This run uses the IHP SG13G2 PDK with a modified .lib file. The gates' delay, capacitance and power values were changed, so the results differ from those of the original IHP SG13G2. The other PDK files (.lef, .gds, wire RC) are unchanged.

**config.mk**
```make
export PLATFORM = ihp-sg13g2
export DESIGN_NAME = mem_port_arbiter
export DESIGN_NICKNAME = d
export VERILOG_FILES = /design/src/rtl/mem_arb_pkg.sv /design/src/rtl/mem_wait_timer.sv /design/src/rtl/mem_port_arbiter.sv
export SDC_FILE = /design/constraint.sdc
export NUM_CORES = 1
export LEC_CHECK = 0
export CAP_MARGIN = 20
export CORE_ASPECT_RATIO = 0.8
export CORE_MARGIN = 20
export CORE_UTILIZATION = 46
export CTS_BUF_LIST = sg13g2_buf_16
export DETAILED_ROUTE_END_ITERATION = 8
export DONT_BUFFER_PORTS = 1
export LIB_FILES = /design/modified/sg13g2_stdcell_typ_1p20V_25C.lib
export PLACE_DENSITY = 0.65
export SETUP_SLACK_MARGIN = 0.2
export SLEW_MARGIN = 30
export SYNTH_ARGS = -nofsm -noshare
export SYNTH_HDL_FRONTEND = slang
export SYNTH_HIERARCHICAL = 1
export SYNTH_SLANG_ARGS = --single-unit
```
**constraint.sdc**
```tcl
create_clock -name CLK -period 1 [get_ports CLK]
set_input_delay 0.15 -clock CLK [delete_from_list [all_inputs] [get_ports CLK]]
set_output_delay 0.15 -clock CLK [all_outputs]
set_load 0.05 [all_outputs]
```
**src/rtl/mem_arb_pkg.sv**
```systemverilog
// Shared types and constants for the unified memory port arbiter:
// FSM state encoding, data-side command codes and parameter defaults.
package mem_arb_pkg;

    typedef enum logic [1:0] {
        IDLE   = 2'b00,
        BUSY_I = 2'b01,
        BUSY_D = 2'b10
    } arb_state_e;

    localparam logic [1:0] DMC_NOP = 2'b00;
    localparam logic [1:0] DMC_RD  = 2'b01;
    localparam logic [1:0] DMC_WR  = 2'b10;

    localparam int          DEFAULT_MAX_WAIT   = 64;
    localparam logic [31:0] DEFAULT_ABORT_DATA = 32'hDEADBEEF;

    // Only reads and writes reach memory; nop and the reserved code do not.
    function automatic logic dmc_is_mem(input logic [1:0] dmc);
        return (dmc == DMC_RD) || (dmc == DMC_WR);
    endfunction

endpackage

```
**src/rtl/mem_wait_timer.sv**
```systemverilog
// 8-bit saturating wait counter; flags when a granted transaction has
// waited MAX_WAIT-1 cycles without an acknowledge.
module mem_wait_timer
    import mem_arb_pkg::*;
#(
    parameter int MAX_WAIT = DEFAULT_MAX_WAIT
) (
    input  logic clk,
    input  logic rst_n,
    input  logic clear,
    input  logic enable,
    output logic expired
);

    localparam logic [7:0] LIMIT = 8'(MAX_WAIT - 1);

    logic [7:0] count_q;
    logic [7:0] count_d;

    always_comb begin
        count_d = count_q;
        if (clear) begin
            count_d = 8'd0;
        end else if (enable && (count_q != 8'hFF)) begin
            count_d = count_q + 8'd1;
        end
    end

    always_ff @(posedge clk or negedge rst_n) begin
        if (!rst_n) begin
            count_q <= 8'd0;
        end else begin
            count_q <= count_d;
        end
    end

    assign expired = (count_q == LIMIT);

endmodule

```
**src/rtl/mem_port_arbiter.sv**
```systemverilog
// Shares one memory port between instruction fetch and data access.
// Define ARB_RR_EN for round-robin arbitration; default is D-over-I priority.
module mem_port_arbiter
    import mem_arb_pkg::*;
#(
    parameter int          MAX_WAIT   = DEFAULT_MAX_WAIT,
    parameter logic [31:0] ABORT_DATA = DEFAULT_ABORT_DATA
) (
    input  logic        CLK,
    input  logic        RESET,
    input  logic        i_req,
    input  logic [31:0] i_addr,
    output logic [31:0] i_rdata,
    output logic        i_ready,
    input  logic        d_req,
    input  logic [1:0]  d_dmc,
    input  logic [31:0] d_addr,
    input  logic [31:0] d_wdata,
    output logic [31:0] d_rdata,
    output logic        d_ready,
    output logic        m_req,
    output logic        m_we,
    output logic [31:0] m_addr,
    output logic [31:0] m_wdata,
    input  logic [31:0] m_rdata,
    input  logic        m_ack,
    output logic        err
);

    arb_state_e  state_q, state_d;
    logic        m_req_q, m_req_d;
    logic        m_we_q, m_we_d;
    logic [31:0] m_addr_q, m_addr_d;
    logic [31:0] m_wdata_q, m_wdata_d;
    logic [31:0] i_rdata_q, i_rdata_d;
    logic [31:0] d_rdata_q, d_rdata_d;
    logic        i_ready_q, i_ready_d;
    logic        d_ready_q, d_ready_d;
    logic        err_q, err_d;

    logic        timer_clear;
    logic        timer_en;
    logic        timer_expired;

    logic        i_valid;
    logic        d_active;
    logic        d_valid;
    logic        d_nop;
    logic        grant_i;
    logic        grant_d;

    // A requester whose ready is high this cycle was just served; skip it.
    assign i_valid  = i_req && !i_ready_q;
    assign d_active = d_req && !d_ready_q;
    assign d_valid  = d_active && dmc_is_mem(d_dmc);
    assign d_nop    = d_active && !dmc_is_mem(d_dmc);

`ifdef ARB_RR_EN
    logic last_grant_q, last_grant_d;

    assign grant_d = d_valid && (!i_valid || !last_grant_q);
`else
    assign grant_d = d_valid;
`endif
    assign grant_i = i_valid && !grant_d;

    mem_wait_timer #(
        .MAX_WAIT (MAX_WAIT)
    ) u_wait_timer (
        .clk     (CLK),
        .rst_n   (RESET),
        .clear   (timer_clear),
        .enable  (timer_en),
        .expired (timer_expired)
    );

    always_comb begin
        state_d     = state_q;
        m_req_d     = m_req_q;
        m_we_d      = m_we_q;
        m_addr_d    = m_addr_q;
        m_wdata_d   = m_wdata_q;
        i_rdata_d   = i_rdata_q;
        d_rdata_d   = d_rdata_q;
        i_ready_d   = 1'b0;
        d_ready_d   = 1'b0;
        err_d       = err_q;
        timer_clear = 1'b0;
        timer_en    = 1'b0;
`ifdef ARB_RR_EN
        last_grant_d = last_grant_q;
`endif

        case (state_q)
            IDLE: begin
                if (d_nop) begin
                    d_ready_d = 1'b1;
                end
                if (grant_d) begin
                    m_req_d     = 1'b1;
                    m_we_d      = (d_dmc == DMC_WR);
                    m_addr_d    = d_addr;
                    m_wdata_d   = d_wdata;
                    timer_clear = 1'b1;
                    state_d     = BUSY_D;
`ifdef ARB_RR_EN
                    last_grant_d = 1'b1;
`endif
                end else if (grant_i) begin
                    m_req_d     = 1'b1;
                    m_we_d      = 1'b0;
                    m_addr_d    = i_addr;
                    m_wdata_d   = 32'd0;
                    timer_clear = 1'b1;
                    state_d     = BUSY_I;
`ifdef ARB_RR_EN
                    last_grant_d = 1'b0;
`endif
                end
            end

            BUSY_I, BUSY_D: begin
                // An acknowledge in the timeout cycle still completes normally.
                if (m_ack || timer_expired) begin
                    m_req_d = 1'b0;
                    m_we_d  = 1'b0;
                    state_d = IDLE;
                    if (!m_ack) begin
                        err_d = 1'b1;
                    end
                    if (state_q == BUSY_I) begin
                        i_ready_d = 1'b1;
                        i_rdata_d = m_ack ? m_rdata : ABORT_DATA;
                    end else begin
                        d_ready_d = 1'b1;
                        if (!m_we_q) begin
                            d_rdata_d = m_ack ? m_rdata : ABORT_DATA;
                        end
                    end
                end else begin
                    timer_en = 1'b1;
                end
            end

            default: begin
                state_d = IDLE;
                m_req_d = 1'b0;
                m_we_d  = 1'b0;
            end
        endcase
    end

    always_ff @(posedge CLK or negedge RESET) begin
        if (!RESET) begin
            state_q   <= IDLE;
            m_req_q   <= 1'b0;
            m_we_q    <= 1'b0;
            m_addr_q  <= 32'd0;
            m_wdata_q <= 32'd0;
            i_rdata_q <= 32'd0;
            d_rdata_q <= 32'd0;
            i_ready_q <= 1'b0;
            d_ready_q <= 1'b0;
            err_q     <= 1'b0;
        end else begin
            state_q   <= state_d;
            m_req_q   <= m_req_d;
            m_we_q    <= m_we_d;
            m_addr_q  <= m_addr_d;
            m_wdata_q <= m_wdata_d;
            i_rdata_q <= i_rdata_d;
            d_rdata_q <= d_rdata_d;
            i_ready_q <= i_ready_d;
            d_ready_q <= d_ready_d;
            err_q     <= err_d;
        end
    end

`ifdef ARB_RR_EN
    always_ff @(posedge CLK or negedge RESET) begin
        if (!RESET) begin
            last_grant_q <= 1'b0;
        end else begin
            last_grant_q <= last_grant_d;
        end
    end
`endif

    assign m_req   = m_req_q;
    assign m_we    = m_we_q;
    assign m_addr  = m_addr_q;
    assign m_wdata = m_wdata_q;
    assign i_rdata = i_rdata_q;
    assign d_rdata = d_rdata_q;
    assign i_ready = i_ready_q;
    assign d_ready = d_ready_q;
    assign err     = err_q;

endmodule
```
**ihp-sg13g2_excerpts/config.mk**
```make
# From ihp-sg13g2/config.mk (excerpt)
# The design's config.mk overrides what is set with ?=.
export DONT_USE_CELLS += \
sg13g2_lgcp_1 \
sg13g2_sighold \
sg13g2_slgcp_1 \
sg13g2_dfrbp_2
export IO_PLACER_V ?= Metal2
export IO_PLACER_H ?= Metal3
export MIN_ROUTING_LAYER    ?= Metal2
export MAX_ROUTING_LAYER    ?= Metal5
```
**ihp-sg13g2_excerpts/tech.lef**
```lef
# From ihp-sg13g2/lef/sg13g2_tech.lef (excerpt)
LAYER Metal2
  TYPE ROUTING ;
  DIRECTION VERTICAL ;
  PITCH 0.48 ;
  WIDTH 0.20 ;
END Metal2
LAYER Metal3
  TYPE ROUTING ;
  DIRECTION HORIZONTAL ;
  PITCH 0.42 ;
  WIDTH 0.20 ;
END Metal3
LAYER Metal4
  TYPE ROUTING ;
  DIRECTION VERTICAL ;
  PITCH 0.48 ;
  WIDTH 0.20 ;
END Metal4
LAYER Metal5
  TYPE ROUTING ;
  DIRECTION HORIZONTAL ;
  PITCH 0.42 ;
  WIDTH 0.20 ;
END Metal5
# From ihp-sg13g2/lef/sg13g2_stdcell.lef (excerpt)
SITE CoreSite
  CLASS CORE ;
  SIZE 0.48 BY 3.78 ;
END CoreSite
```
**ihp-sg13g2_excerpts/setRC.tcl**
```tcl
# From ihp-sg13g2/setRC.tcl (excerpt)
# kohm/um and pF/um, for estimates until the routed wires are extracted.
set_layer_rc -layer Metal2 -resistance 2.53519E-03 -capacitance 1.69121E-04
set_layer_rc -layer Metal3 -resistance 1.54329E-03 -capacitance 1.82832E-04
set_layer_rc -layer Metal4 -resistance 6.31424E-04 -capacitance 1.66454E-04
set_layer_rc -layer Metal5 -resistance 6.84051E-04 -capacitance 8.57431E-05
set_wire_rc -signal -resistance 2.07259E-03 -capacitance 1.73072E-04
set_wire_rc -clock -resistance 2.48603E-03 -capacitance 1.44812E-04
```
**ihp-sg13g2_excerpts/modified/cells.lib**
```liberty
/* modified .lib: these are not the original PDK's values */
/* Excerpt of the modified library that the flow read. Cells: for some kinds of gate, the type with
   the most total area after synthesis of the first run. It also covers part of the worst setup path
   after synthesis of the first run. Some of that path's arcs have their delay table, with only the
   index points near the path's slews and loads. Where several tables fit an arc's edges, the
   slowest sets its delay; tables that set no delay on this path are left out. The other tables are
   samples, cut to their first index points. Everything else is left out. */
/* /design/modified/sg13g2_stdcell_typ_1p20V_25C.lib (modified) */
library (sg13g2_stdcell_typ_1p20V_25C) {
  delay_model : table_lookup;
  capacitive_load_unit (1,pf);
  leakage_power_unit : "1pW";
  time_unit : "1ns";
  voltage_unit : "1V";
  nom_voltage : 1.2;
  power_lut_template (POWER_7x7ds1) {
    variable_1 : input_transition_time;
    variable_2 : total_output_net_capacitance;
  }
  lu_table_template (TIMING_DELAY_7x7ds1) {
    variable_1 : input_net_transition;
    variable_2 : total_output_net_capacitance;
  }
  power_lut_template (passive_POWER_7x1ds1) {
    variable_1 : input_transition_time;
  }
  cell (sg13g2_a21oi_1) {
    area : 9.072;
    pin (Y) {
      direction : "output";
      function : "!((A1*A2)+B1)";
      timing () {
        related_pin : "B1";
        timing_sense : negative_unate;
        timing_type : combinational;
        when : "(A1 * !A2)";
        cell_fall (TIMING_DELAY_7x7ds1) {
          index_1 ("0.0186, 0.0966, 0.174");
          index_2 ("0.001, 0.0234");
          values ( \
            "0.0129114, 0.0431248", \
            "0.0255481, 0.0699033", \
            "0.0322726, 0.089911" \
          );
        }
      }
    }
    pin (A1) {
      direction : "input";
      capacitance : 0.00370712;
      rise_capacitance : 0.00367268;
      fall_capacitance : 0.00374156;
    }
    pin (A2) {
      direction : "input";
      capacitance : 0.00375087;
      rise_capacitance : 0.00380786;
      fall_capacitance : 0.00369389;
    }
    pin (B1) {
      direction : "input";
      capacitance : 0.0035403;
      rise_capacitance : 0.00362702;
      fall_capacitance : 0.00345358;
    }
  }
  cell (sg13g2_a22oi_1) {
    area : 10.8486;
    cell_leakage_power : 83.319;
    pin (Y) {
      direction : "output";
      function : "!((A1*A2)+(B1*B2))";
      internal_power () {
        related_pin : "B2";
        rise_power (POWER_7x7ds1) {
          index_1 ("0.0186, 0.0966, 0.174");
          index_2 ("0.001, 0.0234, 0.039");
          values ( \
            "0.0027888, 0.00305214, 0.00303943", \
            "0.00250341, 0.00280845, 0.00287356", \
            "0.00255989, 0.00278753, 0.00277834" \
          );
        }
      }
    }
    pin (A1) {
      direction : "input";
      capacitance : 0.00381744;
      rise_capacitance : 0.0037891;
      fall_capacitance : 0.00384578;
    }
    pin (A2) {
      direction : "input";
      capacitance : 0.0038077;
      rise_capacitance : 0.00387088;
      fall_capacitance : 0.00374453;
    }
    pin (B1) {
      direction : "input";
      capacitance : 0.00373658;
      rise_capacitance : 0.00390531;
      fall_capacitance : 0.00356786;
    }
    pin (B2) {
      direction : "input";
      capacitance : 0.00370893;
      rise_capacitance : 0.00378691;
      fall_capacitance : 0.00363096;
    }
  }
  cell (sg13g2_and2_1) {
    area : 9.072;
    cell_leakage_power : 85.3182;
    pin (X) {
      direction : "output";
      function : "(A*B)";
    }
    pin (A) {
      direction : "input";
      capacitance : 0.00361044;
      rise_capacitance : 0.00361301;
      fall_capacitance : 0.00360785;
    }
    pin (B) {
      direction : "input";
      capacitance : 0.00360129;
      rise_capacitance : 0.00367709;
      fall_capacitance : 0.00352549;
    }
  }
  cell (sg13g2_and3_1) {
    area : 12.7008;
    pin (X) {
      direction : "output";
      function : "(A*B*C)";
      timing () {
        related_pin : "A";
        timing_sense : positive_unate;
        timing_type : combinational;
        cell_rise (TIMING_DELAY_7x7ds1) {
          index_1 ("0.0186, 0.0966, 0.174");
          index_2 ("0.001, 0.0234");
          values ( \
            "0.0449502, 0.082754", \
            "0.06085, 0.098909", \
            "0.0724245, 0.111251" \
          );
        }
      }
    }
    pin (A) {
      direction : "input";
      capacitance : 0.00360072;
      rise_capacitance : 0.00359061;
      fall_capacitance : 0.00361082;
    }
    pin (B) {
      direction : "input";
      capacitance : 0.00357046;
      rise_capacitance : 0.00363027;
      fall_capacitance : 0.00351065;
    }
    pin (C) {
      direction : "input";
      capacitance : 0.00358192;
      rise_capacitance : 0.00365879;
      fall_capacitance : 0.00350506;
    }
  }
  cell (sg13g2_buf_2) {
    area : 9.072;
    pin (X) {
      direction : "output";
      function : "A";
      timing () {
        related_pin : "A";
        timing_sense : positive_unate;
        timing_type : combinational;
        cell_rise (TIMING_DELAY_7x7ds1) {
          index_1 ("0.0186, 0.0966, 0.174");
          index_2 ("0.001, 0.0468");
          values ( \
            "0.0364444, 0.0820313", \
            "0.0607805, 0.10707", \
            "0.0765265, 0.123779" \
          );
        }
      }
    }
    pin (A) {
      direction : "input";
      capacitance : 0.00275022;
      rise_capacitance : 0.00279615;
      fall_capacitance : 0.0027043;
    }
  }
  cell (sg13g2_buf_8) {
    area : 23.5872;
    cell_leakage_power : 519.518;
    pin (X) {
      direction : "output";
      function : "A";
    }
    pin (A) {
      direction : "input";
      capacitance : 0.00899407;
      rise_capacitance : 0.00914429;
      fall_capacitance : 0.00884386;
    }
  }
  cell (sg13g2_dfrbpq_1) {
    area : 48.9888;
    cell_leakage_power : 418.623;
    pin (Q) {
      direction : "output";
      function : "IQ";
      timing () {
        related_pin : "CLK";
        timing_sense : non_unate;
        timing_type : rising_edge;
        cell_rise (TIMING_DELAY_7x7ds1) {
          index_1 ("0.0186, 0.0966");
          index_2 ("0.0234, 0.039, 0.0648");
          values ( \
            "0.141796, 0.169518, 0.215515", \
            "0.166209, 0.194006, 0.239773" \
          );
        }
      }
    }
    pin (CLK) {
      direction : "input";
      capacitance : 0.00337901;
      rise_capacitance : 0.00362261;
      fall_capacitance : 0.00309481;
      internal_power () {
        rise_power (passive_POWER_7x1ds1) {
          index_1 ("0.0186, 0.0966, 0.174");
          values ( \
            "0.0115991, 0.0111935, 0.0112212" \
          );
        }
      }
    }
    pin (D) {
      direction : "input";
      capacitance : 0.00173194;
      rise_capacitance : 0.00171963;
      fall_capacitance : 0.00174426;
    }
    pin (RESET_B) {
      direction : "input";
      capacitance : 0.00620573;
      rise_capacitance : 0.00621784;
      fall_capacitance : 0.00619562;
    }
    ff (IQ,IQN) {
      clear : "RESET_B'";
      clocked_on : "CLK";
      next_state : "D";
    }
  }
  cell (sg13g2_inv_1) {
    area : 5.4432;
    cell_leakage_power : 35.9118;
    pin (Y) {
      direction : "output";
      function : "!(A)";
      timing () {
        related_pin : "A";
        timing_sense : negative_unate;
        timing_type : combinational;
        cell_rise (TIMING_DELAY_7x7ds1) {
          index_1 ("0.0186, 0.0966");
          index_2 ("0.001, 0.0234");
          values ( \
            "0.0115162, 0.0475423", \
            "0.0223067, 0.0713322" \
          );
        }
      }
      internal_power () {
        related_pin : "A";
        rise_power (POWER_7x7ds1) {
          index_1 ("0.0186, 0.0966, 0.174");
          index_2 ("0.001, 0.0234");
          values ( \
            "0.00107804, 0.0013863", \
            "0.00107772, 0.0012147", \
            "0.00120799, 0.00117516" \
          );
        }
      }
    }
    pin (A) {
      direction : "input";
      capacitance : 0.0041578;
      rise_capacitance : 0.00423284;
      fall_capacitance : 0.00408278;
    }
  }
  cell (sg13g2_nand3_1) {
    area : 9.072;
    cell_leakage_power : 53.1827;
    pin (Y) {
      direction : "output";
      function : "!(A*B*C)";
    }
    pin (A) {
      direction : "input";
      capacitance : 0.00440605;
      rise_capacitance : 0.00446108;
      fall_capacitance : 0.00435101;
    }
    pin (B) {
      direction : "input";
      capacitance : 0.00460452;
      rise_capacitance : 0.00476581;
      fall_capacitance : 0.00444323;
    }
    pin (C) {
      direction : "input";
      capacitance : 0.00455813;
      rise_capacitance : 0.00474338;
      fall_capacitance : 0.00437288;
    }
  }
  cell (sg13g2_nand4_1) {
    area : 10.8864;
    pin (Y) {
      direction : "output";
      function : "!(A*B*C*D)";
      timing () {
        related_pin : "C";
        timing_sense : negative_unate;
        timing_type : combinational;
        cell_fall (TIMING_DELAY_7x7ds1) {
          index_1 ("0.0186, 0.0966, 0.174");
          index_2 ("0.001, 0.0234, 0.039");
          values ( \
            "0.0435543, 0.141413, 0.208792", \
            "0.057662, 0.157906, 0.225514", \
            "0.0675197, 0.172244, 0.240233" \
          );
        }
      }
    }
    pin (A) {
      direction : "input";
      capacitance : 0.00439268;
      rise_capacitance : 0.00444078;
      fall_capacitance : 0.00434456;
    }
    pin (B) {
      direction : "input";
      capacitance : 0.00460582;
      rise_capacitance : 0.00475368;
      fall_capacitance : 0.00445795;
    }
    pin (C) {
      direction : "input";
      capacitance : 0.00463448;
      rise_capacitance : 0.00480178;
      fall_capacitance : 0.00446717;
    }
    pin (D) {
      direction : "input";
      capacitance : 0.00458899;
      rise_capacitance : 0.00477554;
      fall_capacitance : 0.00440245;
    }
  }
  cell (sg13g2_nor2_1) {
    area : 7.2576;
    pin (Y) {
      direction : "output";
      function : "!(A+B)";
      timing () {
        related_pin : "B";
        timing_sense : negative_unate;
        timing_type : combinational;
        cell_rise (TIMING_DELAY_7x7ds1) {
          index_1 ("0.0186, 0.0966");
          index_2 ("0.001, 0.0234");
          values ( \
            "0.0311905, 0.147738", \
            "0.0513201, 0.178805" \
          );
        }
      }
    }
    pin (A) {
      direction : "input";
      capacitance : 0.00346638;
      rise_capacitance : 0.00343389;
      fall_capacitance : 0.00349887;
    }
    pin (B) {
      direction : "input";
      capacitance : 0.00332773;
      rise_capacitance : 0.00341176;
      fall_capacitance : 0.00324369;
    }
  }
  cell (sg13g2_nor2b_1) {
    area : 9.072;
    cell_leakage_power : 115.93;
    pin (Y) {
      direction : "output";
      function : "!(A+!B_N)";
    }
    pin (A) {
      direction : "input";
      capacitance : 0.00333277;
      rise_capacitance : 0.00341701;
      fall_capacitance : 0.00324852;
    }
    pin (B_N) {
      direction : "input";
      capacitance : 0.00258316;
      rise_capacitance : 0.00261759;
      fall_capacitance : 0.00254874;
    }
  }
  cell (sg13g2_o21ai_1) {
    area : 9.072;
    cell_leakage_power : 74.7176;
    pin (Y) {
      direction : "output";
      function : "!((A1+A2)*B1)";
      timing () {
        related_pin : "A1";
        timing_sense : negative_unate;
        timing_type : combinational;
        cell_rise (TIMING_DELAY_7x7ds1) {
          index_1 ("0.0186, 0.0966, 0.174");
          index_2 ("0.001, 0.0234");
          values ( \
            "0.0421101, 0.140885", \
            "0.0600694, 0.1613", \
            "0.0717469, 0.178772" \
          );
        }
      }
    }
    pin (A1) {
      direction : "input";
      capacitance : 0.00397843;
      rise_capacitance : 0.00408773;
      fall_capacitance : 0.00386913;
    }
    pin (A2) {
      direction : "input";
      capacitance : 0.00394191;
      rise_capacitance : 0.0041625;
      fall_capacitance : 0.00372132;
    }
    pin (B1) {
      direction : "input";
      capacitance : 0.00378736;
      rise_capacitance : 0.00389355;
      fall_capacitance : 0.00368118;
    }
  }
  cell (sg13g2_or2_1) {
    area : 9.072;
    cell_leakage_power : 109.15;
    pin (X) {
      direction : "output";
      function : "(A+B)";
      timing () {
        related_pin : "B";
        timing_sense : positive_unate;
        timing_type : combinational;
        cell_rise (TIMING_DELAY_7x7ds1) {
          index_1 ("0.0186, 0.0966, 0.174");
          index_2 ("0.001, 0.0234");
          values ( \
            "0.0354897, 0.0801149", \
            "0.0587279, 0.103827", \
            "0.0732992, 0.118971" \
          );
        }
      }
    }
    pin (A) {
      direction : "input";
      capacitance : 0.00266625;
      rise_capacitance : 0.00265604;
      fall_capacitance : 0.00267645;
    }
    pin (B) {
      direction : "input";
      capacitance : 0.00248089;
      rise_capacitance : 0.00253688;
      fall_capacitance : 0.00242489;
    }
  }
  cell (sg13g2_xnor2_1) {
    area : 14.5152;
    cell_leakage_power : 89.5928;
    pin (Y) {
      direction : "output";
      function : "!(A^B)";
      timing () {
        related_pin : "A";
        timing_sense : non_unate;
        timing_type : combinational;
        cell_rise (TIMING_DELAY_7x7ds1) {
          index_1 ("0.0186, 0.0966, 0.174");
          index_2 ("0.001, 0.0234, 0.039");
          values ( \
            "0.0304618, 0.104392, 0.154754", \
            "0.0458852, 0.122406, 0.172972", \
            "0.0554664, 0.137966, 0.188968" \
          );
        }
      }
    }
    pin (A) {
      direction : "input";
      capacitance : 0.00635262;
      rise_capacitance : 0.00639013;
      fall_capacitance : 0.00631512;
    }
    pin (B) {
      direction : "input";
      capacitance : 0.00574979;
      rise_capacitance : 0.00577386;
      fall_capacitance : 0.00572572;
    }
  }
}
```
(results with the modified .lib)
### The excerpt's cells in the synthesized netlist of the first run

Cells by type
* dfrbpq_1: number 143, total area 7005.4 um2
* inv_1: number 135, total area 734.8 um2
* a22oi_1: number 66, total area 716.0 um2
* o21ai_1: number 76, total area 689.5 um2
* nand3_1: number 44, total area 399.2 um2
* a21oi_1: number 36, total area 326.6 um2
* buf_8: number 12, total area 283.0 um2
* nor2b_1: number 26, total area 235.9 um2
* nor2_1: number 29, total area 210.5 um2
* buf_2: number 22, total area 199.6 um2
* and2_1: number 6, total area 54.4 um2
* and3_1: number 2, total area 25.4 um2
* nand4_1: number 2, total area 21.8 um2
* or2_1: number 2, total area 18.1 um2
* xnor2_1: number 1, total area 14.5 um2
* other types (16): number 74, total area 742.1 um2
* all cells: number 676, total area 11676.8 um2

### Worst setup path after synthesis of the first run, arc by arc

No wires, ideal clock.

* kind: register to register
* launch clock arrival: 0.0000 ns

Arc by arc
* dfrbpq_1: timing arc CLK to Q, edge in and out rise to rise, input slew 0.0000 ns, output load 0.0237 pF, cell delay 0.1364 ns
* and3_1: timing arc A to X, edge in and out rise to rise, input slew 0.0667 ns, output load 0.0091 pF, cell delay 0.0686 ns
* buf_8: timing arc A to X, edge in and out rise to rise, input slew 0.0280 ns, output load 0.0324 pF, cell delay 0.0473 ns
* nand4_1: timing arc C to Y, edge in and out rise to fall, input slew 0.0194 ns, output load 0.0032 pF, cell delay 0.0535 ns
* nor2_1: timing arc B to Y, edge in and out fall to rise, input slew 0.0438 ns, output load 0.0139 pF, cell delay 0.1068 ns
* or2_1: timing arc B to X, edge in and out rise to rise, input slew 0.1176 ns, output load 0.0028 pF, cell delay 0.0663 ns
* buf_2: timing arc A to X, edge in and out rise to rise, input slew 0.0176 ns, output load 0.0199 pF, cell delay 0.0549 ns
* a21oi_1: timing arc B1 to Y, edge in and out rise to fall, input slew 0.0336 ns, output load 0.0232 pF, cell delay 0.0480 ns
* and4_1: timing arc D to X, edge in and out fall to fall, input slew 0.0866 ns, output load 0.0088 pF, cell delay 0.0657 ns
* buf_8: timing arc A to X, edge in and out fall to fall, input slew 0.0210 ns, output load 0.0345 pF, cell delay 0.0494 ns
* and4_1: timing arc D to X, edge in and out fall to fall, input slew 0.0185 ns, output load 0.0066 pF, cell delay 0.0452 ns
* nor3_2: timing arc B to Y, edge in and out fall to rise, input slew 0.0173 ns, output load 0.0017 pF, cell delay 0.0594 ns

* data arrival time: 0.8015 ns
* required time: 0.9210 ns
* setup slack: 0.1195 ns

(results with the modified .lib)
==> out/results.md, run 1 <==
### Placed design
• 0.0117 sq mm — dpl cell area
• 0.602 — global placement routability congestion
• 90.1 ps — worst slack at placement
• 0 — port bufs
• 21,000 microns — HPWL reported at the end of detailed placement

### Floorplanning
• 0.0242 sq mm — total core area
• 268 — # IOs
• 36 — cell row count
• 0 — number of tapcells
• 48.3% — starting density of the core
• 183 microns — height of the chip
• 0.0398 sq mm — Die Footprint
• 218 microns — Die W

### Finish
• 15.2% — fraction of layout cells with a size suffix above 1
• 910 — net total in the final layout
• 0 — antenna fix cells
• 149 x sg13g2_inv_1, 135 x sg13g2_dfrbpq_1, 76 x sg13g2_o21ai_1 — top library cells by usage in the layout, fill and taps aside
• 23.9% — layout overhead on the synthesized area
• sg13g2_inv_1 — leading cell type in the layout, fill and taps excluded
• 0.0145 sq mm — final design area excluding fillers
• 59.9% — final core utilization
• 1,243 — number of filler cells placed in the layout

### Run status
• fanout limit — violated checks
• finished, violations left — run status

### Timing
• 802 ps — post-layout minimum cycle time
• 0 — Final Max Slew Viols
• yes — setup repair after global routing missed its margin
• 188 ps — worst-margin pin slew
• 34.7 ps — worst hold slack across all endpoints
• 92.5% — Slew Limit Headroom
• 3.87 ps — clock skew after layout
• 1250 MHz — top achievable clock speed
• 0 — # setup viols final
• 1 — number of max-fanout violations in the final report
• 80.2% — fraction of the cycle the final worst path needs
• 0 ps — final sum of negative setup slack
• 198 ps — PnR worst setup slack
• 0 — number of hold-slack violations in the final timing report

### Synth
• 4 — synth warn
• 60.0% — sequential share of the synthesized area
• 143 — total of flip-flops plus latches after synthesis
• 811 — Mapped Nets
• 676 — post-synthesis instance total
• 31 — count of unique library cells instantiated by Yosys
• 0.0117 sq mm — Syn Std Cell Area
• 17.3 sq um — Avg Inst Size Synth

### Routing
• 35.2 microns — average wire per standard cell
• 6.36 — Vias/cell
• 27,800 microns — Post-Route WL
• 5,010 — number of vias in the routed layout
• 0 — Detail Route Antenna Nets
• 0 — Post-route DRC
• 5 — first-pass iteration count of the detailed router
• 498 microns — total length of routed Metal4 wires
• 15,900 microns — wire length the detailed router placed on Metal2
• 11,400 microns — Detail Route Metal3 WL
• 360 — count of routing violations after the opening detailed-route iteration

### Clocking
• 10 ps — CTS clock-pin slew for the worst setup and hold paths
• 143 — Clock Sinks
• 3 — maximum number of buffers from clock root to sink
• done — clock tree from TritonCTS
• 170 ps — clock latency at the later pin of the worst-skew pair
• sg13g2_buf_16 — root buffer cell
• 5 — number of levels in the clock H-tree
• 49 — number of buffers added by the clock tree synthesis step
• 0 — cts-stage hold buffer count

### Worst setup path
• 1090 ps — worst path required time
• sg13g2_and4_2 — cell with the largest stage delay on the worst path
• flip-flop — Worst setup SP type
• 140 ps — Max stage delay on crit path
• 7 — largest driver fanout on the critical path
• flip-flop — nature of the critical path endpoint
• 890 ps — Worst EP arrival
• flip-flop to flip-flop — Worst Path Class, Setup
• and2_1 -> nand4_1 -> nor2_2 -> buf_1 -> or2_2 -> a21oi_2 -> and4_2 -> nand2_2 -> a221oi_1 — chain of cells forming the critical path

### GRT
• Metal2 — global routing's busiest layer
• 5,101 — vias in the first global route
• 144 — maximum number of pins on one net before global-route repair
• 40,200 microns — global-route wire length before repair
• 0.0775% — Metal4 track demand over resource
• 13.6% — Metal3 capacity usage during global routing
• 0 — remaining global-route overflow
• 8.98% — total global routing track utilization
• 23.4% — Metal2 track demand over resource in global routing
• 0 — number of antenna violations at the first check in global routing

### Power and ir drop
• 509 nW — P_leak
• 1970 mW/mm^2 — pwr dens
• 0.0298 V — worst supply voltage drop on vdd

### Worst hold path
• input port to flip-flop — worst min-delay path class

### Job
• 0 — max cap viols

[through the flow]
step / std cells / power, mW
2_1_floorplan: 676 / 18.6
3_3_place_gp: 699 / 19.7
3_5_place_dp: 699 / 19.8
4_1_cts: 770 / 28.4
5_1_grt: 788 / 29.5
6_report: 788 / 28.5
[cells by family after synthesis]
kind of cell,share of synthesized area (%)
compound gates,15.2
xor+xnor,0.124
buf+inv,12.1
flops,60.0
simple gates,12.6
[synthesized netlist by cell type, drive strengths merged]
cell type | instances | area (sq um)
dfrbpq | 143 | 7010
inv | 135 | 735
o21ai | 76 | 689
a22oi | 66 | 716
buf | 49 | 679
nand3 | 44 | 399
a21oi | 38 | 356
nand2 | 36 | 265
nor2 | 31 | 232
nor2b | 27 | 249
and2 | 6 | 54.4
nor3 | 6 | 68.9
nand2b | 5 | 50.8
and4 | 3 | 43.5
and3 | 2 | 25.4
nand4 | 2 | 21.8
or2 | 2 | 18.1
a221oi | 1 | 14.5
nand3b | 1 | 12.7
or3 | 1 | 12.7
or4 | 1 | 14.5
xnor2 | 1 | 14.5
[power breakdown]
part	total, mW	internal (mW)	switching, mW
logic	3.46	1.29	2.17
clock network	8.45	5.80	2.66
registers	16.6	11.5	5.04
total	28.5	18.6	9.86
[critical path, delay by kind of cell, from the launching register on]
kind | cells | cell delay, ps
compound gates | 2 | 170
simple gates | 6 | 390
flops | 1 | 130
buf+inv | 1 | 40
[state kept, by name, indices dropped and copies added (netlist names)]
signal and cells:
state_q 2, i_rdata 32, i_ready 1, d_rdata 32, m_addr 32, u_wait_timer/count_q 8
m_req 1, d_ready 1, err 1, m_wdata 32, m_we 1
[worst paths after layout]
kind | startpoint | end | slack, ps | cells after the start
worst max-delay path | u_wait_timer/count_q[1] | u_wait_timer/count_q[4] | 200 | 9
worst min-delay path | m_rdata[9] | i_rdata[9] | 30 | 2
worst max register to register | u_wait_timer/count_q[1] | u_wait_timer/count_q[4] | 200 | 9
worst min register to register | state_q[0] | d_ready | 210 | 1
max in group asynchronous | RESET | u_wait_timer/count_q[1] | 870 | 0
min in group asynchronous | RESET | d_rdata[18] | 50 | 0
[area by class of cell]
cell class	instances	area (sq um)	area share, %
repair buffers	97	1100	7.64
flip-flops and latches	143	7020	48.5
clock inverters	15	81.6	0.564
multi-input cells	349	3300	22.8
inverters	135	737	5.09
clock buffers	49	2220	15.4
[per-layer routing]
| metal | up-vias | share of wire [%] |
|---|---|---|
| Metal3 | 105 | 41 |
| Metal5 | - | 0 |
| Metal1 | 2552 | - |
| Metal2 | 2353 | 57 |
| Metal4 | 0 | 1.8 |
[repair_timing]
item,in CTS,in global routing
resized for setup,12,32
pin swaps,4,13
setup buffers,7,18
hold endpoints to repair,0,0
endpoints found under the setup margin,67,72
No activity file was read; power rests on OpenSTA's default activity.
==> run 2, diff against run 1 <==
Settings changed: ABC_AREA from default to 1.
Clock period 1 ns to 0.8 ns, I/O delays scaled along.
(results with the modified .lib)
==> run 2 against run 1 <==
Effect of this change: clock power grew 27%; clock skew rose by 2.0 ps; the run ends with fanout limit, setup timing unresolved; hold slack worse by 20 ps; total power rose by 40%; critical path type unchanged; sequential share of layout area is 10 points lower; highest routed layer unchanged; flip-flop and latch count stayed put; worst setup slack worse by 320 ps; critical endpoint is now i_rdata[23]; die area grew 0.32%.
==> out/results.md, run 2 <==
### Run status
• finished, violations left — run status, unchanged
• fanout limit, setup timing — violated checks, was fanout limit

### Synth
• 4 — synth warn, unchanged
• sg13g2_nand2_1 — most instantiated library cell after synthesis, was sg13g2_dfrbpq_1
• sg13g2_dfrbpq_1 — primary flip-flop cell chosen by synthesis mapping, unchanged
• 143 — total of flip-flops plus latches after synthesis, unchanged
• sg13g2_dfrbpq_1 — cell accounting for the most synthesized area, unchanged
• 17.4 sq um — Avg Inst Size Synth, was 17.3 sq um
• 7.43% — mux contribution to synthesized area, was 0%
• 59.7% — sequential share of the synthesized area, was 60.0%
• 809 — Mapped Nets, was 811
• simple AND/OR/NAND/NOR gates — combinational family with the most area after synthesis, was compound AO/OA/AOI/OAI gates
• 0.495% — area share of xor/xnor cells in the synthesized design, was 0.124%
• 6.89% — fraction of the mapped netlist area in compound gates, was 15.2%
• 17.4% — Simple-Gate Fraction of Synth Area, was 12.6%
• 180 x sg13g2_nand2_1, 143 x sg13g2_dfrbpq_1, 98 x sg13g2_inv_1, 84 x sg13g2_o21ai_1, 48 x sg13g2_mux2_1 — commonest cells in the synthesized netlist, was 143 x sg13g2_dfrbpq_1, 135 x sg13g2_inv_1, 76 x sg13g2_o21ai_1, 66 x sg13g2_a22oi_1, 44 x sg13g2_nand3_1
• 0.0117 sq mm — Syn Std Cell Area, about the same
• 59.7% — Yosys top cell area share, was 60.0%
• 24 — count of unique library cells instantiated by Yosys, was 31
• sg13g2_dfrbpq_1 60%, sg13g2_nand2_1 11%, sg13g2_mux2_1 7.4%, sg13g2_o21ai_1 6.5%, sg13g2_inv_1 4.5% — top cells by area in the synthesized netlist, was sg13g2_dfrbpq_1 60%, sg13g2_inv_1 6.3%, sg13g2_a22oi_1 6.1%, sg13g2_o21ai_1 5.9%, sg13g2_nand3_1 3.4%
• 674 — post-synthesis instance total, was 676

### Finish
• 139 x sg13g2_dfrbpq_1, 109 x sg13g2_inv_1, 100 x sg13g2_nand2_1 — top library cells by usage in the layout, fill and taps aside, was 149 x sg13g2_inv_1, 135 x sg13g2_dfrbpq_1, 76 x sg13g2_o21ai_1
• 1,024 — net total in the final layout, was 910
• 902 — Final Non-Filler Cells, was 788
• 915 — number of filler cells placed in the layout, was 1,243
• 0.0182 sq mm — final design area excluding fillers, was 0.0145 sq mm
• 0 — antenna fix cells, unchanged
• 55.4% — layout overhead on the synthesized area, was 23.9%
• 0.00701 sq mm — Register Area, was 0.00702 sq mm
• sg13g2_dfrbpq_1 — leading cell type in the layout, fill and taps excluded, was sg13g2_inv_1
• 0.00408 sq mm — multi-input logic area, was 0.00330 sq mm
• 29.7% — fraction of layout cells with a size suffix above 1, was 15.2%
• 73.2% — final core utilization, was 59.9%

### Worst setup path
• flip-flop to flip-flop — Worst Path Class, Setup, unchanged
• 110 ps — Max stage delay on crit path, was 140 ps
• 1020 ps — Worst EP arrival, was 890 ps
• sg13g2_dfrbpq_2 — cell with the largest stage delay on the worst path, was sg13g2_and4_2
• flip-flop — Worst setup SP type, unchanged
• -120 ps — setup slack on the worst flop-to-flop path, was 200 ps
• 900 ps — worst path required time, was 1090 ps
• sg13g2_nand3_1 — cell type with the highest occurrence count on the critical path
• u_wait_timer/count_q[1] — startpoint of the worst setup timing path, unchanged
• 8 — largest driver fanout on the critical path, was 7
• nand3_1 -> nor2b_2 -> nand3_1 -> inv_2 -> nand3_1 -> inv_1 -> nand2b_2 -> inv_2 -> nor2_2 -> buf_8 -> buf_8 -> mux2_1 — chain of cells forming the critical path, was and2_1 -> nand4_1 -> nor2_2 -> buf_1 -> or2_2 -> a21oi_2 -> and4_2 -> nand2_2 -> a221oi_1
• flip-flop — nature of the critical path endpoint, unchanged
• u_wait_timer/count_q[1] — start of the worst register-to-register path, unchanged

### GRT
• 44,200 microns — global-route wire length before repair, was 40,200 microns
• 144 — maximum number of pins on one net before global-route repair, unchanged
• 5,328 — vias in the first global route, was 5,101
• 0 — remaining global-route overflow, unchanged
• 9.95% — total global routing track utilization, was 8.98%
• 0 — number of antenna violations at the first check in global routing, unchanged

### Power and ir drop
• 471 nW — P_leak, was 509 nW
• 0.0319 V — worst supply voltage drop on vdd, was 0.0298 V
• 2180 mW/mm^2 — pwr dens, was 1970 mW/mm^2

### Timing
• -122 ps — PnR worst setup slack, was 198 ps
• 115% — fraction of the cycle the final worst path needs, was 80.2%
• 5.87 ps — clock skew after layout, was 3.87 ps
• 1 — number of max-fanout violations in the final report, unchanged
• 92.0% — Slew Limit Headroom, was 92.5%
• 0 — Final Max Slew Viols, unchanged
• 75 — # setup viols final, was 0
• 1080 MHz — top achievable clock speed, was 1250 MHz
• 0 — number of hold-slack violations in the final timing report, unchanged
• 201 ps — worst-margin pin slew, was 188 ps
• 922 ps — post-layout minimum cycle time, was 802 ps
• 14.5 ps — worst hold slack across all endpoints, was 34.7 ps
• yes — setup repair after global routing missed its margin, unchanged

### Clocking
• 10 ps — CTS clock-pin slew for the worst setup and hold paths, about the same
• 5 — number of levels in the clock H-tree, unchanged
• done — clock tree from TritonCTS, unchanged
• 3 — maximum number of buffers from clock root to sink, unchanged
• 143 — Clock Sinks, unchanged
• 180 ps — clock latency at the later pin of the worst-skew pair, was 170 ps
• sg13g2_buf_16 — root buffer cell, unchanged
• 49 — number of buffers added by the clock tree synthesis step, unchanged

### Floorplanning
• 268 — # IOs, unchanged
• 0 — number of tapcells, unchanged
• 37 — cell row count, was 36
• 0.0249 sq mm — total core area, was 0.0242 sq mm
• 47.1% — starting density of the core, was 48.3%
• 183 microns — height of the chip, about the same
• 219 microns — Die W, was 218 microns
• 0.0399 sq mm — Die Footprint, was 0.0398 sq mm

### Routing
• 0 — Detail Route Antenna Nets, unchanged
• 377 — count of routing violations after the opening detailed-route iteration, was 360
• 5,482 — number of vias in the routed layout, was 5,010
• 6.08 — Vias/cell, was 6.36
• 4 — first-pass iteration count of the detailed router, was 5
• 0 — Post-route DRC, unchanged
• 12,100 microns — Detail Route Metal3 WL, was 11,400 microns
• 36.0 microns — average wire per standard cell, was 35.2 microns
• 32,500 microns — Post-Route WL, was 27,800 microns
• 19,500 microns — wire length the detailed router placed on Metal2, was 15,900 microns
• 895 microns — total length of routed Metal4 wires, was 498 microns

### Placed design
• 0.0124 sq mm — dpl cell area, was 0.0117 sq mm
• 0 — port bufs, unchanged
• -87.1 ps — worst slack at placement, was 90.1 ps
• 730 — count of placed standard cells including taps, was 699
• 0.581 — global placement routability congestion, was 0.602
• 20,300 microns — HPWL reported at the end of detailed placement, was 21,000 microns

### Job
• 0 — max cap viols, unchanged

### Worst hold path
• d_wdata[11] — worst hold start, was m_rdata[9]
• input port to flip-flop — worst min-delay path class, unchanged

run 2: changes by cell type after synthesis, moves of 6 or more:
cell	before	now
sg13g2_inv_1	135	98
sg13g2_nor2_1	29	2
sg13g2_and2_1	6	0
sg13g2_buf_4	12	1
sg13g2_o21ai_1	76	84
sg13g2_nand3_1	44	29
sg13g2_nand4_1	2	9
sg13g2_buf_1	3	9
sg13g2_nand2_1	35	180
sg13g2_a22oi_1	66	0
sg13g2_nor2b_1	26	1
sg13g2_nand2b_1	4	27
sg13g2_a21oi_1	36	2
sg13g2_mux2_1	0	48
run 2: routing by layer:
| metal | part of all wire [%] | global-route usage (%) | vias up |
|---|---|---|---|
| Metal1 | - | - | 2700 |
| Metal2 | 60 | 27.4 | 2651 |
| Metal3 | 37 | 13.8 | 131 |
| Metal4 | 2.8 | 0.266 | 0 |
| Metal5 | 0 | 0 | - |
run 2: cell families after synthesis:
logic type,Yosys count
AO/OA/AOI/OAI,88
XOR/XNOR,4
buffers and inverters,134
flip-flops,143
multiplexers,48
AND/OR/NAND/NOR,257
run 2: critical path, delay by kind of cell, from the launching register on:
| kind | cells | cell delay [ps] |
|---|---|---|
| buffers and inverters | 5 | 220 |
| DFF | 1 | 110 |
| muxes | 1 | 110 |
| and+or+nand+nor | 6 | 390 |
run 2: worst paths after layout:
| kind | end | cells after the start |
|---|---|---|
| setup / recovery | i_rdata[23] | 12 |
| hold / removal | m_wdata[11] | 2 |
| setup reg to reg | i_rdata[23] | 12 |
| hold reg to reg | u_wait_timer/count_q[7] | 2 |
| max in group asynchronous | m_wdata[27] | 0 |
| min in group asynchronous | d_rdata[29] | 0 |
run 2: what timing repair did:
action                                 4_1_cts  5_1_grt
endpoints found under the hold margin       44        3
resized for setup                          155      121
pin swaps                                   49       41
setup buffers                               44       23
hold buffers                                38        3
setup endpoints to repair                  142      145
run 2: area by class of cell:
cell class / instances / area share, %
clock buffers: 49 / 12.2
clock inverters: 15 / 0.448
inverters: 99 / 3.22
multi-input cells: 397 / 22.4
flip-flops and latches: 143 / 38.5
repair buffers: 199 / 23.3
run 2: through the flow:
| step | TNS (ps) | power, mW |
|---|---|---|
| final | -5500 | 39.8 |
| after global routing | -10790 | 41.1 |
| after CTS | -1360 | 38.2 |
| after detailed placement | -4300 | 25.5 |
| after global placement | -2820 | 25.3 |
| after floorplan | -4120 | 23.8 |
run 2: where the power goes:
| part | switching [mW] | internal, mW |
|---|---|---|
| registers | 6.47 | 14.5 |
| logic | 3.79 | 4.40 |
| clock network | 3.41 | 7.25 |
| total | 13.7 | 26.2 |
==> run 3, diff against run 2 <==
==> constraint.sdc (replaced) <==
create_clock -name CLK -period 0.8 [get_ports CLK]
set_input_delay 0.04 -clock CLK [delete_from_list [all_inputs] [get_ports CLK]]
set_output_delay 0.04 -clock CLK [all_outputs]
set_load 0.05 [all_outputs]
(results with the modified .lib)
==> run 3 against run 2 <==
Effect of this change: the run ends with hold timing, fanout limit, setup timing unresolved; clock skew is 7.6 ps higher; register-to-register slack better by 30 ps; sequential share of layout area is 1.1 points lower; flip-flop and latch count stayed put; combinational power is 7.6% lower; critical path depth is 4 higher; global-route usage is 1.1 points higher; die area stayed put; design area is 2.9% higher; clock power hardly changed; count of clock-buffer cells in the layout stayed put; first-iteration DRC count is 27% higher; critical endpoint is now u_wait_timer/count_q[3]; highest routed layer is now Metal5.
==> out/results.md, run 3 (synthesized netlist as in run 2, its figures left out) <==
### Placed design
• 20,400 microns — HPWL reported at the end of detailed placement, was 20,300 microns
• 0 — port bufs, unchanged
• 0.582 — global placement routability congestion, was 0.581

### GRT
• 11.1% — total global routing track utilization, was 9.95%
• 143 — maximum number of pins on one net before global-route repair, was 144
• 5,884 — vias in the first global route, was 5,328
• 49,100 microns — global-route wire length before repair, was 44,200 microns
• 0 — remaining global-route overflow, unchanged
• 0 — number of antenna violations at the first check in global routing, unchanged

### Worst setup path
• 110 ps — Max stage delay on crit path, about the same
• buffers and inverters — family with the most delay on the worst path, was simple AND/OR/NAND/NOR gates
• sg13g2_buf_1 — cell type with the highest occurrence count on the critical path, was sg13g2_nand3_1
• nand3_1 -> buf_1 -> buf_2 -> buf_1 -> buf_1 -> buf_1 -> buf_1 -> buf_1 -> buf_1 -> buf_1 -> buf_1 -> buf_1 -> buf_2 -> xnor2_1 -> nand4_1 -> nand2_1 — chain of cells forming the critical path, was nand3_1 -> nor2b_2 -> nand3_1 -> inv_2 -> nand3_1 -> inv_1 -> nand2b_2 -> inv_2 -> nor2_2 -> buf_8 -> buf_8 -> mux2_1
• flip-flop — Worst setup SP type, unchanged
• -90 ps — setup slack on the worst flop-to-flop path, was -120 ps
• 900 ps — worst path required time, about the same
• flip-flop — nature of the critical path endpoint, unchanged
• 990 ps — Worst EP arrival, was 1020 ps
• sg13g2_dfrbpq_2 — cell with the largest stage delay on the worst path, unchanged
• flip-flop to flip-flop — Worst Path Class, Setup, unchanged
• 2 — largest driver fanout on the critical path, was 8
• 12 — buffers plus inverters on the worst setup path, was 5

### Finish
• 59.9% — layout overhead on the synthesized area, was 55.4%
• 75.3% — final core utilization, was 73.2%
• 0.00405 sq mm — multi-input logic area, was 0.00408 sq mm
• 0 — antenna fix cells, unchanged
• 23.0% — fraction of layout cells with a size suffix above 1, was 29.7%
• 0.00702 sq mm — Register Area, was 0.00701 sq mm
• 138 x sg13g2_dlygate4sd3_1, 137 x sg13g2_dfrbpq_1, 109 x sg13g2_inv_1 — top library cells by usage in the layout, fill and taps aside, was 139 x sg13g2_dfrbpq_1, 109 x sg13g2_inv_1, 100 x sg13g2_nand2_1
• 847 — number of filler cells placed in the layout, was 915
• sg13g2_dlygate4sd3_1 — leading cell type in the layout, fill and taps excluded, was sg13g2_dfrbpq_1
• 1,095 — net total in the final layout, was 1,024

### Clocking
• 49 — number of buffers added by the clock tree synthesis step, unchanged
• sg13g2_buf_16 — root buffer cell, unchanged
• 5 — number of levels in the clock H-tree, unchanged
• done — clock tree from TritonCTS, unchanged
• 143 — Clock Sinks, unchanged
• 3 — maximum number of buffers from clock root to sink, unchanged
• 10 ps — CTS clock-pin slew for the worst setup and hold paths, about the same
• 180 ps — clock latency at the later pin of the worst-skew pair, about the same

### Routing
• 0 — Detail Route Antenna Nets, unchanged
• 5,958 — number of vias in the routed layout, was 5,482
• 12,800 microns — Detail Route Metal3 WL, was 12,100 microns
• 1910 microns — total length of routed Metal4 wires, was 895 microns
• 5 — first-pass iteration count of the detailed router, was 4
• 34,400 microns — Post-Route WL, was 32,500 microns
• 35.4 microns — average wire per standard cell, was 36.0 microns
• 0 — Post-route DRC, unchanged
• 6.12 — Vias/cell, was 6.08
• 19,700 microns — wire length the detailed router placed on Metal2, was 19,500 microns
• 478 — count of routing violations after the opening detailed-route iteration, was 377

### Floorplanning
• 0 — number of tapcells, unchanged
• 0.0399 sq mm — Die Footprint, unchanged
• 37 — cell row count, unchanged
• 0.0249 sq mm — total core area, unchanged
• 219 microns — Die W, unchanged
• 47.1% — starting density of the core, unchanged
• 183 microns — height of the chip, unchanged
• 268 — # IOs, unchanged

### Power and ir drop
• 13.6 mW — switching power of the nets, was 13.7 mW
• 457 nW — P_leak, was 471 nW
• 53.4% — sequential fraction of design power, was 52.7%
• 2090 mW/mm^2 — pwr dens, was 2180 mW/mm^2
• 0.0872 V — worst supply voltage drop on vdd, was 0.0319 V
• 25.7 mW — Cell Int Power, was 26.2 mW
• 34.6% — switching fraction of total power, was 34.3%
• 19.3% — logic gate share of total power, was 20.6%
• 27.3% — clock share of power, was 26.8%
• 39.2 mW — sum of internal, switching and leakage power, was 39.8 mW

### Run status
• hold timing, fanout limit, setup timing — violated checks, was fanout limit, setup timing
• finished, violations left — run status, unchanged

### Timing
• 48 — number of hold-slack violations in the final timing report, was 0
• 889 ps — post-layout minimum cycle time, was 922 ps
• 1 — number of max-fanout violations in the final report, unchanged
• -43.6 ps — worst hold slack across all endpoints, was 14.5 ps
• -88.8 ps — PnR worst setup slack, was -122 ps
• 214 ps — worst-margin pin slew, was 201 ps
• 74 — # setup viols final, was 75
• 0 — Final Max Slew Viols, unchanged
• 91.5% — Slew Limit Headroom, was 92.0%
• yes — setup repair after global routing missed its margin, unchanged
• 13.5 ps — clock skew after layout, was 5.87 ps
• 111% — fraction of the cycle the final worst path needs, was 115%
• 1130 MHz — top achievable clock speed, was 1080 MHz

### Worst hold path
• input port to async pin — worst min-delay path class, was input port to flip-flop

### Job
• 0 — max cap viols, unchanged

run 3: final cells by class:
cell class,count,area share (%)
clock buffers,49,11.9
flip-flops and latches,143,37.4
clock inverters,15,0.435
multi-input cells,397,21.6
repair buffers,270,25.6
inverters,99,3.14
run 3: worst paths after layout:
check                                         from                       to  cells past startpoint
max in group asynchronous                    RESET              d_rdata[14]                      1
max reg2reg                u_wait_timer/count_q[2]  u_wait_timer/count_q[3]                     16
min in group CLK                          d_dmc[0]                  d_ready                      2
max                        u_wait_timer/count_q[2]  u_wait_timer/count_q[3]                     16
min reg2reg                u_wait_timer/count_q[6]  u_wait_timer/count_q[7]                      2
min                                          RESET              i_rdata[24]                      0
run 3: per-stage QoR:
step / setup TNS, ps / instance area, sq um / instances / worst slack [ps]
floorplan: -4120 / 12000 / 674 / -113
global placement: -3130 / 12300 / 716 / -63.8
detailed placement: -4780 / 12300 / 716 / -97.0
CTS: -1930 / 18400 / 956 / -52.6
global route: -8320 / 18800 / 973 / -176
finish: -3280 / 18800 / 973 / -88.8
run 3: worst register-to-register path, stage by stage, from the launching register on:
cell,delay [ps]
sg13g2_dfrbpq_2,110
sg13g2_nand3_1,70
sg13g2_buf_1,60
sg13g2_buf_2,50
sg13g2_buf_1,40
sg13g2_buf_1,40
sg13g2_buf_1,40
sg13g2_buf_1,40
sg13g2_buf_1,40
sg13g2_buf_1,40
sg13g2_buf_1,40
sg13g2_buf_1,40
sg13g2_buf_1,40
sg13g2_buf_2,40
sg13g2_xnor2_1,40
sg13g2_nand4_1,70
sg13g2_nand2_1,30
run 3: layer usage:
layer	GRT usage, %	part of all wire (%)	vias to the layer above
Metal5	0	0.0058	-
Metal4	1.23	5.5	2
Metal3	14.4	37	252
Metal2	30.8	57	2870
Metal1	-	-	2834
run 3: repair_timing:
action,4_1_cts,5_1_grt
gates resized for setup,148,35
hold buffers,139,0
setup buffers,37,12
hold endpoints to repair,130,0
setup endpoints to repair,143,143
pin swaps,29,14
run 3: power by group through the flow:
| stage | Combinational (mW) | Clock, mW | Sequential [mW] |
|---|---|---|---|
| floorplan | 3.63 | 0 | 20.2 |
| global placement | 4.34 | 0 | 21.0 |
| detailed placement | 4.55 | 0 | 21.0 |
| CTS | 7.06 | 10.7 | 21.0 |
| global route | 8.08 | 11.1 | 21.3 |
| finish | 7.57 | 10.7 | 21.0 |
